$ cat src/rtl/codeword_serializer.sv
// codeword_serializer: takes one parallel codeword per valid/ready handshake and shifts it
// out LSB first, one bit per consumed beat, flagging the first and last beat of each frame.
// Width codes: 2'b00 = 8 bits, 2'b01 = 16, 2'b10 = 32, 2'b11 = reserved (word dropped).
// Optional feature: define CODEWORD_SERIALIZER_PARITY_EN to append an even-parity beat.
module codeword_serializer #(
    parameter int unsigned DATA_W = 32
) (
    input  logic              clk,
    input  logic              rst_n,
    input  logic [1:0]        cw_width,
    input  logic [DATA_W-1:0] cw_in,
    input  logic              cw_valid,
    output logic              cw_ready,
    output logic              ser_data,
    output logic              ser_valid,
    input  logic              ser_ready,
    output logic              ser_first,
    output logic              ser_last,
    output logic              err_width
);

`ifdef CODEWORD_SERIALIZER_PARITY_EN
    typedef enum logic [1:0] {StIdle, StShift, StParity} state_e;
`else
    typedef enum logic [1:0] {StIdle, StShift} state_e;
`endif

    state_e            state_q, state_d;
    logic [DATA_W-1:0] shift_q, shift_d;
    logic [4:0]        cnt_q, cnt_d;
    logic              first_q, first_d;
    logic              last_q, last_d;
    logic              err_q, err_d;
`ifdef CODEWORD_SERIALIZER_PARITY_EN
    logic              parity_q, parity_d;
`endif

    logic              accept;
    logic              reserved;
    logic              last_done;
    logic [DATA_W-1:0] load_mask;
    logic [4:0]        load_cnt;

    assign reserved  = (cw_width == 2'b11);
    assign last_done = last_q && ser_ready;
    assign cw_ready  = (state_q == StIdle) || last_done;
    assign accept    = cw_valid && cw_ready;

    assign ser_data  = shift_q[0];
    assign ser_valid = (state_q != StIdle);
    assign ser_first = first_q;
    assign ser_last  = last_q;
    assign err_width = err_q;

    // Decode the width code into a load mask and the initial bit counter value.
    always_comb begin
        load_mask = '0;
        load_cnt  = '0;
        unique case (cw_width)
            2'b00: begin
                load_mask = DATA_W'(32'h0000_00FF);
                load_cnt  = 5'd7;
            end
            2'b01: begin
                load_mask = DATA_W'(32'h0000_FFFF);
                load_cnt  = 5'd15;
            end
            2'b10: begin
                load_mask = '1;
                load_cnt  = 5'd31;
            end
            default: begin
                load_mask = '0;
                load_cnt  = '0;
            end
        endcase
    end

    // Next-state: shift on consumed beats, end/reload on the last beat, load on accept.
    always_comb begin
        state_d  = state_q;
        shift_d  = shift_q;
        cnt_d    = cnt_q;
        first_d  = first_q;
        last_d   = last_q;
        err_d    = 1'b0;
`ifdef CODEWORD_SERIALIZER_PARITY_EN
        parity_d = parity_q;
`endif

        unique case (state_q)
            StIdle: begin
            end
            StShift: begin
                if (ser_ready && !last_q) begin
`ifdef CODEWORD_SERIALIZER_PARITY_EN
                    if (cnt_q == 5'd0) begin
                        // Data bits exhausted: present the precomputed parity beat.
                        state_d = StParity;
                        shift_d = {{(DATA_W-1){1'b0}}, parity_q};
                        first_d = 1'b0;
                        last_d  = 1'b1;
                    end else begin
                        shift_d = shift_q >> 1;
                        cnt_d   = cnt_q - 5'd1;
                        first_d = 1'b0;
                        last_d  = 1'b0;
                    end
`else
                    shift_d = shift_q >> 1;
                    cnt_d   = cnt_q - 5'd1;
                    first_d = 1'b0;
                    last_d  = (cnt_q == 5'd1);
`endif
                end
            end
`ifdef CODEWORD_SERIALIZER_PARITY_EN
            StParity: begin
            end
`endif
            default: state_d = StIdle;
        endcase

        if (last_done) begin
            state_d = StIdle;
            shift_d = '0;
            cnt_d   = '0;
            first_d = 1'b0;
            last_d  = 1'b0;
        end

        // Accept only happens in idle or on a consumed last beat, so it overrides the above.
        if (accept) begin
            if (reserved) begin
                err_d = 1'b1;
            end else begin
                state_d  = StShift;
                shift_d  = cw_in & load_mask;
                cnt_d    = load_cnt;
                first_d  = 1'b1;
                last_d   = 1'b0;
`ifdef CODEWORD_SERIALIZER_PARITY_EN
                parity_d = ^(cw_in & load_mask);
`endif
            end
        end
    end

    // State and datapath registers with synchronous active-low reset.
    always_ff @(posedge clk) begin
        if (!rst_n) begin
            state_q  <= StIdle;
            shift_q  <= '0;
            cnt_q    <= '0;
            first_q  <= 1'b0;
            last_q   <= 1'b0;
            err_q    <= 1'b0;
`ifdef CODEWORD_SERIALIZER_PARITY_EN
            parity_q <= 1'b0;
`endif
        end else begin
            state_q  <= state_d;
            shift_q  <= shift_d;
            cnt_q    <= cnt_d;
            first_q  <= first_d;
            last_q   <= last_d;
            err_q    <= err_d;
`ifdef CODEWORD_SERIALIZER_PARITY_EN
            parity_q <= parity_d;
`endif
        end
    end

endmodule

$ cat config.mk
export PLATFORM = ihp-sg13g2
export DESIGN_NAME = codeword_serializer
export DESIGN_NICKNAME = d
export VERILOG_FILES = /design/src/rtl/codeword_serializer.sv
export SDC_FILE = /design/constraint.sdc
export NUM_CORES = 1
export LEC_CHECK = 0
export ABC_AREA = 1
export BUFFER_PORTS_ARGS = -buffer_cell sg13g2_buf_1
export CAP_MARGIN = 10
export CELL_PAD_IN_SITES_DETAIL_PLACEMENT = 0
export CELL_PAD_IN_SITES_GLOBAL_PLACEMENT = 2
export CORE_ASPECT_RATIO = 0.75
export CORE_UTILIZATION = 33
export CTS_CLUSTER_SIZE = 6
export DETAILED_ROUTE_END_ITERATION = 16
export HOLD_SLACK_MARGIN = 0.05
export MAX_ROUTING_LAYER = Metal4
export PLACE_DENSITY = 0.78
export REMOVE_ABC_BUFFERS = 1
export SLEW_MARGIN = 40
export SYNTH_ARGS = -nofsm -noshare
export SYNTH_HDL_FRONTEND = slang
export SYNTH_SLANG_ARGS = --single-unit
$ cat constraint.sdc
create_clock -name clk -period 1.15 [get_ports clk]
set_clock_uncertainty 0.15 [all_clocks]
set_input_delay 0.1725 -clock clk [delete_from_list [all_inputs] [get_ports clk]]
set_output_delay 0.1725 -clock clk [all_outputs]
set_load 0.01 [all_outputs]
==> results_tabular.tex, run 1 <==
\begin{tabular}{lr}
\hline
Metric & Value \\
\hline
\multicolumn{2}{l}{\textbf{Min path}} \\
Class of the most critical hold timing path & in -> reg \\
Hold path cells & 4 \\
\multicolumn{2}{l}{\textbf{Die}} \\
Number of tap instances & 0 \\
Number of cell rows & 24 \\
Boundary pin count & 44 \\
Vertical die dimension & 129 um \\
DIE WIDTH & 160 um \\
Initial Utilization & 34.3\% \\
Die ar. & 20700 um2 \\
Area inside the core boundary & 11300 um2 \\
\multicolumn{2}{l}{\textbf{Power and ir drop}} \\
PnR Total Power & 3.14 mW \\
Peak supply drop & 9.63 mV \\
Power density relative to cell area & 538 nW/um2 \\
Leak Pwr & 377 nW \\
\multicolumn{2}{l}{\textbf{Clock tree}} \\
CTS Buffer Depth & 2 \\
CTS HTree Levels & 3 \\
Clock tree from TritonCTS & done \\
Clock buffers created by TritonCTS & 9 \\
TritonCTS sink count & 41 \\
Root cell of the clock tree & sg13g2\_buf\_4 \\
Register clock-pin slew on the reported worst setup and hold paths & 0.04 ns \\
Insertion delay of the later-clocked pin in the worst-skew pair & 0.23 ns \\
\multicolumn{2}{l}{\textbf{STA}} \\
Actual slew at the worst max-slew pin & 0.162 ns \\
Setup repair after global routing missed its margin & yes \\
Slew headroom & 93.5\% \\
Period Utilization, post-route & 108\% \\
Count of final setup violators & 21 \\
Final hold violations & 0 \\
Minimum setup slack in the final design & -0.0881 ns \\
Setup TNS Final & -0.944 ns \\
Number of max-fanout violations in the final report & 0 \\
Fmax achieved & 0.808 GHz \\
Number of max-slew violations in the final report & 0 \\
Minimum period implied by the final worst setup slack & 1.24 ns \\
Min Hold Slack & 0.0859 ns \\
\multicolumn{2}{l}{\textbf{Status}} \\
Outcome & complete, but fails checks \\
Failing checks & negative setup slack \\
\multicolumn{2}{l}{\textbf{Critical path}} \\
Kind of start point of the critical path & flip-flop \\
Critical register-to-register path startpoint & ser\_last \\
CP Launch Point & ser\_last \\
Register-to-register setup slack & -0.09 ns \\
Reg-to-Reg End & shift\_q[22] \\
Crit Path Class & reg -> reg \\
End point of the critical path & shift\_q[22] \\
Kind of end point of the critical path & flip-flop \\
Worst-path maximum fanout & 6 \\
Required time of the critical path & 1.10 ns \\
Worst r2r path cells & 7 \\
Data arrival time at the worst-slack endpoint & 1.19 ns \\
\multicolumn{2}{l}{\textbf{Detailed routing}} \\
Metal2 Routed Length & 3.86 mm \\
Residual DRC count & 0 \\
Number of detailed-routing iterations run before antenna repair & 4 \\
Routed length on Metal4 & 35 um \\
Total length of routed wires & 7.53 mm \\
Post-DR wirelength/cell & 18.1 um \\
Routed length on Metal3 & 3.63 mm \\
Detailed-route via count & 1891 \\
Number of nets with antenna violations after routing & 0 \\
Initial drt markers & 62 \\
Via-to-Cell Ratio & 4.55 \\
\multicolumn{2}{l}{\textbf{Logic synthesis}} \\
Summed instance area of the synthesized netlist & 3880 um2 \\
Number of synthesized register bits & 41 \\
Sequential element share of the synthesized area & 51.8\% \\
Netlist cell types & 20 \\
Synthesized instance count & 238 \\
Number of synthesis warnings & 1 \\
Avg Synthesized Cell Area & 16.3 um2 \\
\multicolumn{2}{l}{\textbf{Placement}} \\
Count of buffers from port buffering & 43 \\
Worst setup slack before clock tree synthesis & -0.0862 ns \\
Detailed-placement wirelength estimate & 5.47 mm \\
Weighted congestion reported at the end of routability-driven placement & 0.644 \\
Placed Cells & 352 \\
\multicolumn{2}{l}{\textbf{Finish}} \\
Share of layout cells above drive strength 1 & 12.0\% \\
Filler Cells Inserted & 673 \\
Area Growth Syn to Fin & 50.6\% \\
Inserted Diodes & 0 \\
Final non-filler cell total & 416 \\
Footprint of the multi-input gates & 1580 um2 \\
Fin nets & 449 \\
Sequential Area & 2010 um2 \\
\multicolumn{2}{l}{\textbf{Global route}} \\
Wire length of the first global-routing pass & 11.8 mm \\
Antenna violations before repair & 0 \\
Final global-route overflow total & 0 \\
GRT Total Usage & 7.19\% \\
Largest net degree at the start of global routing & 9 \\
Number of global-route vias before repair & 2004 \\
\multicolumn{2}{l}{\textbf{Flow run}} \\
Number of maximum-capacitance violations & 0 \\
\hline
\end{tabular}
[registers in the layout (all words and copies together) (netlist names)]
register	flops
state_q	1
shift_q	32
ser_last	1
err_width	1
cnt_q	5
ser_first	1
[worst min path at each step]
| stage | start | slack (ns) | to |
|---|---|---|---|
| 2_1_floorplan | rst_n | 0.11 | err_width |
| 3_3_place_gp | shift_q[31] | 0.16 | shift_q[31] |
| 3_5_place_dp | shift_q[31] | 0.16 | shift_q[31] |
| 4_1_cts | cw_width[0] | 0.06 | shift_q[31] |
| 5_1_grt | cw_width[0] | 0.1 | shift_q[31] |
| 6_report | cw_width[0] | 0.09 | shift_q[31] |
[placed cells by master, fill, tap and decap left out]
master / instances
sg13g2_buf_1: 74
sg13g2_nand2_1: 47
sg13g2_inv_1: 41
sg13g2_tiehi: 41
sg13g2_dfrbpq_1: 39
sg13g2_dlygate4sd3_1: 34
sg13g2_o21ai_1: 29
sg13g2_mux2_1: 27
sg13g2_nand3_1: 15
sg13g2_buf_4: 13
sg13g2_buf_8: 13
sg13g2_nand2_2: 9
sg13g2_a21oi_1: 7
sg13g2_buf_2: 6
sg13g2_nand4_1: 4
sg13g2_nor2_1: 4
sg13g2_a21oi_2: 2
sg13g2_nor2_2: 2
sg13g2_xnor2_1: 2
sg13g2_buf_16: 2
sg13g2_dfrbpq_2: 2
sg13g2_nor3_2: 1
sg13g2_nand2b_1: 1
sg13g2_and2_1: 1
[through the flow]
step,utilization (%),area [um2]
floorplan,-,4030
global placement,42.8,4840
detailed placement,42.8,4840
CTS,49.6,5620
global route,51.6,5840
finish,51.6,5840
[power breakdown]
| group | switching (mW) | total, mW | internal, mW |
|---|---|---|---|
| sequential | 0.0257 | 2.05 | 2.02 |
| combinational | 0.180 | 0.443 | 0.262 |
| clock | 0.345 | 0.651 | 0.306 |
[cells by family (layout without fill, tap and decap cells)]
logic type / count (synthesis) / after routing / synth area share, %
AO/OA/AOI/OAI: 38 / 38 / 9.02
XOR/XNOR: 2 / 2 / 0.748
buffers and inverters: 45 / 183 / 8.37
flip-flops: 41 / 41 / 51.8
multiplexers: 27 / 27 / 12.6
other: 1 / 41 / 0.187
AND/OR/NAND/NOR: 84 / 84 / 17.3
[repair_timing]
action	in CTS	in global routing
hold buffers	34	0
hold endpoints to repair	34	0
endpoints found under the setup margin	31	35
setup buffers	6	9
gates resized for setup	3	22
pin swaps	3	6
[critical path, stage by stage, from the launching register on]
cell and delay (ns):
sg13g2_dfrbpq_2 0.21, sg13g2_nand2_2 0.07, sg13g2_buf_1 0.09, sg13g2_a21oi_2 0.10
sg13g2_nand4_1 0.17, sg13g2_buf_4 0.15, sg13g2_buf_4 0.09, sg13g2_o21ai_1 0.09
[synth_stat cells]
master	count	area share [%]
sg13g2_o21ai_1	29	6.8
sg13g2_nand2b_1	1	0.23
sg13g2_nor2_1	5	0.94
sg13g2_and2_1	1	0.23
sg13g2_tiehi	1	0.19
sg13g2_buf_1	2	0.37
sg13g2_nand4_1	4	1.1
sg13g2_buf_8	3	1.8
sg13g2_inv_1	34	4.8
sg13g2_mux2_1	27	13
sg13g2_nand2_1	53	9.9
sg13g2_buf_2	6	1.4
sg13g2_xnor2_1	2	0.75
sg13g2_nand3_1	15	3.5
sg13g2_dfrbpq_1	41	52
sg13g2_nor3_1	1	0.23
sg13g2_a21oi_1	8	1.9
sg13g2_nand2_2	3	0.84
sg13g2_a21oi_2	1	0.37
sg13g2_nor2_2	1	0.28
[per-layer routing]
layer / vias to the layer above / GRT usage [%] / share of wire, %
Metal1: 1118 / - / -
Metal2: 765 / 11.9 / 51
Metal3: 8 / 8.98 / 48
Metal4: 0 / 0 / 0.47
Metal5: - / - / 0
[cell type report]
cell class | count | share of cell area [%]
repair buffers | 133 | 27.4
clock inverters | 7 | 0.652
clock buffers | 9 | 2.24
multi-input cells | 151 | 27.0
inverters | 34 | 3.17
tie cells | 41 | 5.09
flip-flops and latches | 41 | 34.4
Power figures use the tool's default switching activity.
==> run 2, diff against run 1 <==
- CORE_UTILIZATION: 33 -> 39
- PLACE_DENSITY: 0.78 -> 0.87
- SKIP_LAST_GASP: not set -> 1
- clock period: 1.15 -> 1.5 ns (I/O delays scaled with it)
==> run 2 against run 1 <==
The run now ends clean. Power down 26%. Critical endpoint is now shift_q[17]. Critical path depth up 2. Critical path type unchanged. Largest power group unchanged. Via count down 6.5%. Largest cell class unchanged.
==> results_tabular.tex, run 2 (same netlist as run 1, synthesis figures left out) <==
\begin{tabular}{lr}
\hline
Metric & Value \\
\hline
\multicolumn{2}{l}{\textbf{Global route}} \\
Largest net degree at the start of global routing & 9 (unchanged) \\
Wire length of the first global-routing pass & 11.6 mm (-1.2\%) \\
Final global-route overflow total & 0 (unchanged) \\
Number of global-route vias before repair & 1967 (-1.8\%) \\
GRT Total Usage & 8.07\% (+0.88 points) \\
Antenna violations before repair & 0 (unchanged) \\
\multicolumn{2}{l}{\textbf{Critical path}} \\
Kind of start point of the critical path & flip-flop \\
CP most frequent cell & sg13g2\_nand2\_2 \\
Register-to-register setup slack & 0.16 ns (+0.25 ns) \\
Kind of end point of the critical path & flip-flop \\
Reg-to-Reg End & shift\_q[17] \\
Crit-path max cell delay & 0.23 ns (+0.02 ns) \\
Crit path cell chain & nand2\_2 > nand2\_2 > nand3\_1 > buf\_4 > nand2\_2 > nor2\_2 > buf\_1 > nand2\_1 > o21ai\_1 \\
CP Buf/Inv Count & 2 (-1) \\
Critical register-to-register path startpoint & ser\_last \\
Worst-path maximum fanout & 8 (+2) \\
Cell family with most CP delay & simple AND/OR/NAND/NOR gates \\
Data arrival time at the worst-slack endpoint & 1.28 ns (+0.09 ns) \\
Worst r2r path cells & 9 (+2) \\
Logic depth of the worst setup path including buffers & 9 (+2) \\
Crit Path Class & reg -> reg \\
Required time of the critical path & 1.44 ns (+0.34 ns) \\
Slowest cell on the critical path & sg13g2\_dfrbpq\_1 \\
\multicolumn{2}{l}{\textbf{STA}} \\
Slew headroom & 91.9\% (-1.6 points) \\
Number of max-slew violations in the final report & 0 (unchanged) \\
Min Hold Slack & 0.0611 ns (-0.0248 ns) \\
Period Utilization, post-route & 89.0\% (-19 points) \\
Fmax achieved & 0.749 GHz (-7.3\%) \\
Final hold violations & 0 (unchanged) \\
Actual slew at the worst max-slew pin & 0.202 ns (+0.0401 ns) \\
Minimum period implied by the final worst setup slack & 1.34 ns (+0.0976 ns) \\
Count of final setup violators & 0 (-100\%) \\
Number of max-fanout violations in the final report & 0 (unchanged) \\
Setup repair after global routing missed its margin & no \\
\multicolumn{2}{l}{\textbf{Detailed routing}} \\
Metal2 Routed Length & 3.67 mm (-5.0\%) \\
Top Metal Used & Metal4 \\
Residual DRC count & 0 (unchanged) \\
Routed length on Metal4 & 3 um (-91\%) \\
Total length of routed wires & 6.92 mm (-8.1\%) \\
Initial drt markers & 35 (-44\%) \\
Detailed-route via count & 1769 (-6.5\%) \\
Number of nets with antenna violations after routing & 0 (unchanged) \\
Via-to-Cell Ratio & 4.66 (+2.4\%) \\
Routed length on Metal3 & 3.24 mm (-11\%) \\
Post-DR wirelength/cell & 18.2 um (+0.61\%) \\
Number of detailed-routing iterations run before antenna repair & 4 (unchanged) \\
\multicolumn{2}{l}{\textbf{Die}} \\
Boundary pin count & 44 (unchanged) \\
Vertical die dimension & 121 um (-5.8\%) \\
Number of tap instances & 0 (unchanged) \\
Die ar. & 18200 um2 (-12\%) \\
DIE WIDTH & 150 um (-6.3\%) \\
Initial Utilization & 40.7\% (+6.4 points) \\
Number of cell rows & 22 (-8.3\%) \\
Area inside the core boundary & 9540 um2 (-16\%) \\
\multicolumn{2}{l}{\textbf{Clock tree}} \\
CTS HTree Levels & 3 (unchanged) \\
Register clock-pin slew on the reported worst setup and hold paths & 0.04 ns (about the same) \\
CTS Buffer Depth & 2 (unchanged) \\
Resized cells post-CTS & 0 (-3) \\
Clock tree from TritonCTS & done \\
Clock buffers created by TritonCTS & 9 (unchanged) \\
Root cell of the clock tree & sg13g2\_buf\_4 \\
Insertion delay of the later-clocked pin in the worst-skew pair & 0.23 ns (about the same) \\
TritonCTS sink count & 41 (unchanged) \\
\multicolumn{2}{l}{\textbf{Finish}} \\
Inserted Diodes & 0 (unchanged) \\
Share of layout cells above drive strength 1 & 6.84\% (-5.2 points) \\
Commonest cells after routing, fill and taps aside & sg13g2\_nand2\_1 (53), sg13g2\_buf\_1 (53), sg13g2\_inv\_1 (41), sg13g2\_dfrbpq\_1 (41), sg13g2\_tiehi (41) \\
Flip-flop count of the largest register, all copies and words added & 32 (unchanged) \\
Largest registers & shift\_q: 32 flops, cnt\_q: 5 flops \\
Register containing the most flip-flops in the final layout & shift\_q \\
Fin nets & 413 (-8.0\%) \\
Area Growth Syn to Fin & 35.3\% \\
Final Cell Area & 5250 um2 (-10\%) \\
\multicolumn{2}{l}{\textbf{Min path}} \\
Min-delay src & cw\_width[0] \\
Endpoint with the worst hold slack & err\_width \\
Class of the most critical hold timing path & in -> reg \\
Hold path cells & 3 (-1) \\
\multicolumn{2}{l}{\textbf{Placement}} \\
Weighted congestion reported at the end of routability-driven placement & 0.619 (-3.9\%) \\
Detailed-placement wirelength estimate & 5.19 mm (-5.3\%) \\
Count of buffers from port buffering & 43 (unchanged) \\
Cell area after placement & 4540 um2 (-6.3\%) \\
\multicolumn{2}{l}{\textbf{Status}} \\
Outcome & complete, no violations \\
\multicolumn{2}{l}{\textbf{Power and ir drop}} \\
Leak Pwr & 292 nW (-23\%) \\
Peak supply drop & 4.78 mV (-50\%) \\
Power density relative to cell area & 441 nW/um2 (-18\%) \\
\multicolumn{2}{l}{\textbf{Flow run}} \\
Number of maximum-capacitance violations & 0 (unchanged) \\
\hline
\end{tabular}
run 2: report_power, final:
| part | switching [mW] | internal (mW) |
|---|---|---|
| registers | 0.0213 | 1.55 |
| logic | 0.119 | 0.140 |
| clock network | 0.253 | 0.234 |
run 2: worst max path at each step:
stage                     from          end  slack (ns)
CTS                   ser_last  shift_q[10]        0.14
global route          ser_last  shift_q[17]        0.01
finish                ser_last  shift_q[17]        0.16
global placement     ser_ready   shift_q[7]        0.11
detailed placement   ser_ready  shift_q[17]        0.09
floorplan           state_q[0]  shift_q[16]       -0.54
run 2: stage by stage:
stage	TNS (ns)	total power [mW]	std cells	utilization (%)	setup slack [ns]
after floorplan	-17.02	1.72	267	-	-0.543
after global placement	0	1.80	330	47.6	0.111
after detailed placement	0	1.80	330	47.6	0.0934
after CTS	0	2.34	378	54.8	0.145
after global routing	0	2.43	380	55.1	0.0109
final	0	2.32	380	55.1	0.164
run 2: layer usage:
| layer | global-route usage, % | up-vias |
|---|---|---|
| Metal3 | 10.2 | 2 |
| Metal2 | 13.4 | 724 |
| Metal5 | - | - |
| Metal4 | 0 | 0 |
| Metal1 | - | 1043 |
run 2: cell type report:
class | instances | area [um2]
Inverter | 34 | 185
Clock buffer | 9 | 131
Fill cell | 550 | 4290
Clock inverter | 7 | 38.1
Multi-Input combinational cell | 151 | 1540
Timing Repair Buffer | 97 | 1050
Tie cell | 41 | 298
Sequential cell | 41 | 2010
run 2: worst register-to-register path, stage delays in order, from the launching register on:
cell and delay [ns]:
sg13g2_dfrbpq_1 0.23, sg13g2_nand2_2 0.10, sg13g2_nand2_2 0.07, sg13g2_nand3_1 0.06
sg13g2_buf_4 0.11, sg13g2_nand2_2 0.05, sg13g2_nor2_2 0.11, sg13g2_buf_1 0.19
sg13g2_nand2_1 0.08, sg13g2_o21ai_1 0.05
run 2: what timing repair did:
item / 4_1_cts / 5_1_grt
setup buffers: 0 / 2
hold endpoints to repair: 32 / 0
setup endpoints to repair: 0 / 2
hold buffers: 32 / 0
==> run 3, diff against run 2 <==
- CELL_PAD_IN_SITES_DETAIL_PLACEMENT: 0 -> not set
- CELL_PAD_IN_SITES_GLOBAL_PLACEMENT: 2 -> not set
- CORE_UTILIZATION: 39 -> 60
==> run 3 against run 2 <==
Die area shrank 27%. Clock-buffer cell count is the same. Cell count grew 1.1%. Hold slack gained 0.019 ns. Clock power is essentially flat. Worst setup slack lost 0.091 ns. Critical endpoint is now shift_q[9]. Highest routed layer unchanged.
==> results_tabular.tex, run 3 (same netlist as run 1, synthesis figures left out) <==
\begin{tabular}{lr}
\hline
Metric & Value \\
\hline
\multicolumn{2}{l}{\textbf{Finish}} \\
Commonest non-fill, non-tap cell in the layout & sg13g2\_buf\_1 \\
Largest registers & shift\_q: 32 flops, cnt\_q: 5 flops \\
Sequential Area & 2010 um2 (unchanged) \\
Register containing the most flip-flops in the final layout & shift\_q \\
Inserted Diodes & 0 (unchanged) \\
Footprint of the multi-input gates & 1540 um2 (unchanged) \\
Share of layout cells above drive strength 1 & 5.73\% (-1.1 points) \\
Area Growth Syn to Fin & 36.2\% \\
Filler Cells Inserted & 219 (-60\%) \\
Final Cell Area & 5290 um2 (+0.66\%) \\
Fin nets & 417 (+0.97\%) \\
Commonest cells after routing, fill and taps aside & sg13g2\_buf\_1 (60), sg13g2\_nand2\_1 (53), sg13g2\_inv\_1 (41), sg13g2\_dfrbpq\_1 (41), sg13g2\_tiehi (41) \\
Flip-flop count of the largest register, all copies and words added & 32 (unchanged) \\
\multicolumn{2}{l}{\textbf{Die}} \\
Number of cell rows & 18 (-18\%) \\
Number of tap instances & 0 (unchanged) \\
Boundary pin count & 44 (unchanged) \\
Area inside the core boundary & 6270 um2 (-34\%) \\
Initial Utilization & 61.9\% (+21 points) \\
Vertical die dimension & 105 um (-14\%) \\
Die ar. & 13400 um2 (-27\%) \\
DIE WIDTH & 128 um (-15\%) \\
\multicolumn{2}{l}{\textbf{Critical path}} \\
Worst-path maximum fanout & 8 (unchanged) \\
Slowest cell on the critical path & sg13g2\_dlygate4sd3\_1 \\
Kind of start point of the critical path & primary input \\
Data arrival time at the worst-slack endpoint & 1.38 ns (+0.10 ns) \\
Kind of end point of the critical path & flip-flop \\
Crit Path Class & in -> reg \\
Worst r2r path cells & 7 (-2) \\
CP Launch Point & cw\_width[0] \\
Critical register-to-register path startpoint & state\_q[0] \\
Crit path cell chain & dlygate4sd3\_1 > buf\_1 > nand2\_1 > nand3\_1 > a21oi\_2 > buf\_1 > nand3\_1 > nand2\_1 \\
Reg-to-Reg End & shift\_q[15] \\
Required time of the critical path & 1.46 ns (+0.02 ns) \\
Crit-path max cell delay & 0.36 ns (+0.13 ns) \\
Register-to-register setup slack & 0.11 ns (-0.05 ns) \\
\multicolumn{2}{l}{\textbf{Detailed routing}} \\
Via-to-Cell Ratio & 5.05 (+8.5\%) \\
Total length of routed wires & 7.31 mm (+5.6\%) \\
Number of nets with antenna violations after routing & 0 (unchanged) \\
Post-DR wirelength/cell & 19.0 um (+4.5\%) \\
Initial drt markers & 72 (+110\%) \\
Residual DRC count & 0 (unchanged) \\
Detailed-route via count & 1939 (+9.6\%) \\
Number of detailed-routing iterations run before antenna repair & 5 (+1) \\
\multicolumn{2}{l}{\textbf{STA}} \\
Fmax achieved & 0.701 GHz (-6.4\%) \\
Minimum setup slack in the final design & 0.0737 ns (-0.0906 ns) \\
Slew headroom & 89.3\% (-2.6 points) \\
Setup repair after global routing missed its margin & no \\
Number of max-fanout violations in the final report & 0 (unchanged) \\
Count of final setup violators & 0 (unchanged) \\
Final hold violations & 0 (unchanged) \\
Period Utilization, post-route & 95.1\% (+6.0 points) \\
Minimum period implied by the final worst setup slack & 1.43 ns (+0.0906 ns) \\
Actual slew at the worst max-slew pin & 0.268 ns (+0.0651 ns) \\
Number of max-slew violations in the final report & 0 (unchanged) \\
\multicolumn{2}{l}{\textbf{Power and ir drop}} \\
Peak supply drop & 3.27 mV (-32\%) \\
Leak Pwr & 100 nW (-66\%) \\
Power density relative to cell area & 441 nW/um2 (about the same) \\
PnR Total Power & 2.33 mW (+0.60\%) \\
\multicolumn{2}{l}{\textbf{Clock tree}} \\
Insertion delay of the later-clocked pin in the worst-skew pair & 0.23 ns (about the same) \\
TritonCTS sink count & 41 (unchanged) \\
CTS Buffer Depth & 2 (unchanged) \\
Clock buffers created by TritonCTS & 9 (unchanged) \\
Root cell of the clock tree & sg13g2\_buf\_4 \\
CTS HTree Levels & 3 (unchanged) \\
Register clock-pin slew on the reported worst setup and hold paths & 0.05 ns (about the same) \\
Clock tree from TritonCTS & done \\
\multicolumn{2}{l}{\textbf{Global route}} \\
Antenna violations before repair & 0 (unchanged) \\
Largest net degree at the start of global routing & 9 (unchanged) \\
Wire length of the first global-routing pass & 12.1 mm (+4.3\%) \\
Number of global-route vias before repair & 2078 (+5.6\%) \\
Final global-route overflow total & 0 (unchanged) \\
GRT Total Usage & 11.3\% (+3.3 points) \\
\multicolumn{2}{l}{\textbf{Min path}} \\
Endpoint with the worst hold slack & shift\_q[31] \\
Min-delay src & cw\_width[1] \\
Class of the most critical hold timing path & in -> reg \\
Hold path cells & 3 (unchanged) \\
\multicolumn{2}{l}{\textbf{Placement}} \\
Weighted congestion reported at the end of routability-driven placement & 0.648 (+4.6\%) \\
Detailed-placement wirelength estimate & 4.95 mm (-4.6\%) \\
Worst setup slack before clock tree synthesis & 0.0695 ns (-0.0239 ns) \\
Count of buffers from port buffering & 43 (unchanged) \\
Cell area after placement & 4520 um2 (-0.48\%) \\
\multicolumn{2}{l}{\textbf{Status}} \\
Outcome & complete, no violations \\
\multicolumn{2}{l}{\textbf{Flow run}} \\
Number of maximum-capacitance violations & 0 (unchanged) \\
\hline
\end{tabular}
run 3: power by group:
| group | internal (mW) | switching [mW] |
|---|---|---|
| logic | 0.145 | 0.127 |
| registers | 1.55 | 0.0206 |
| clock network | 0.234 | 0.253 |
| total | 1.93 | 0.401 |
run 3: worst max path at each step:
stage | depth (start not counted) | endpoint | slack [ns]
finish | 8 | shift_q[9] | 0.07
global route | 7 | shift_q[15] | 0.008
global placement | 8 | shift_q[2] | 0.13
detailed placement | 8 | shift_q[14] | 0.07
CTS | 10 | shift_q[19] | 0.05
floorplan | 5 | shift_q[16] | -0.54
run 3: worst max-delay path, delay by kind of cell:
kind / cells / cell delay (ns)
buffers and inverters: 3 / 0.63
AND/OR/NAND/NOR: 4 / 0.43
AO/OA/AOI/OAI: 1 / 0.10
run 3: layout make-up:
class,count,share of cell area (%)
clock inverter,7,0.721
clock buffer,9,2.47
timing repair buffer,101,20.6
inverter,34,3.50
multi-input combinational,151,29.1
tie,41,5.63
sequential,41,38.0
run 3: layer usage:
layer,wire (um),global-route usage [%],vias up
Metal5,0,-,-
Metal4,212,0,0
Metal3,3110,13.1,45
Metal2,3980,20.4,840
Metal1,-,-,1054
run 3: per-stage QoR:
step	hold slack (ns)	TNS, ns	cells	utilization [%]
5_1_grt	0.0684	0	384	84.3
6_report	0.0803	0	384	84.3
3_5_place_dp	0.155	0	332	72.0
3_3_place_gp	0.157	0	332	72.0
2_1_floorplan	0.134	-17.02	267	-
4_1_cts	0.0638	0	381	83.3
run 3: repair_timing:
| action | in CTS | in global routing |
|---|---|---|
| setup endpoints to repair | 0 | 17 |
| hold buffers | 33 | 0 |
| setup buffers | 0 | 3 |
| endpoints found under the hold margin | 33 | 0 |
| resized for setup | 0 | 5 |
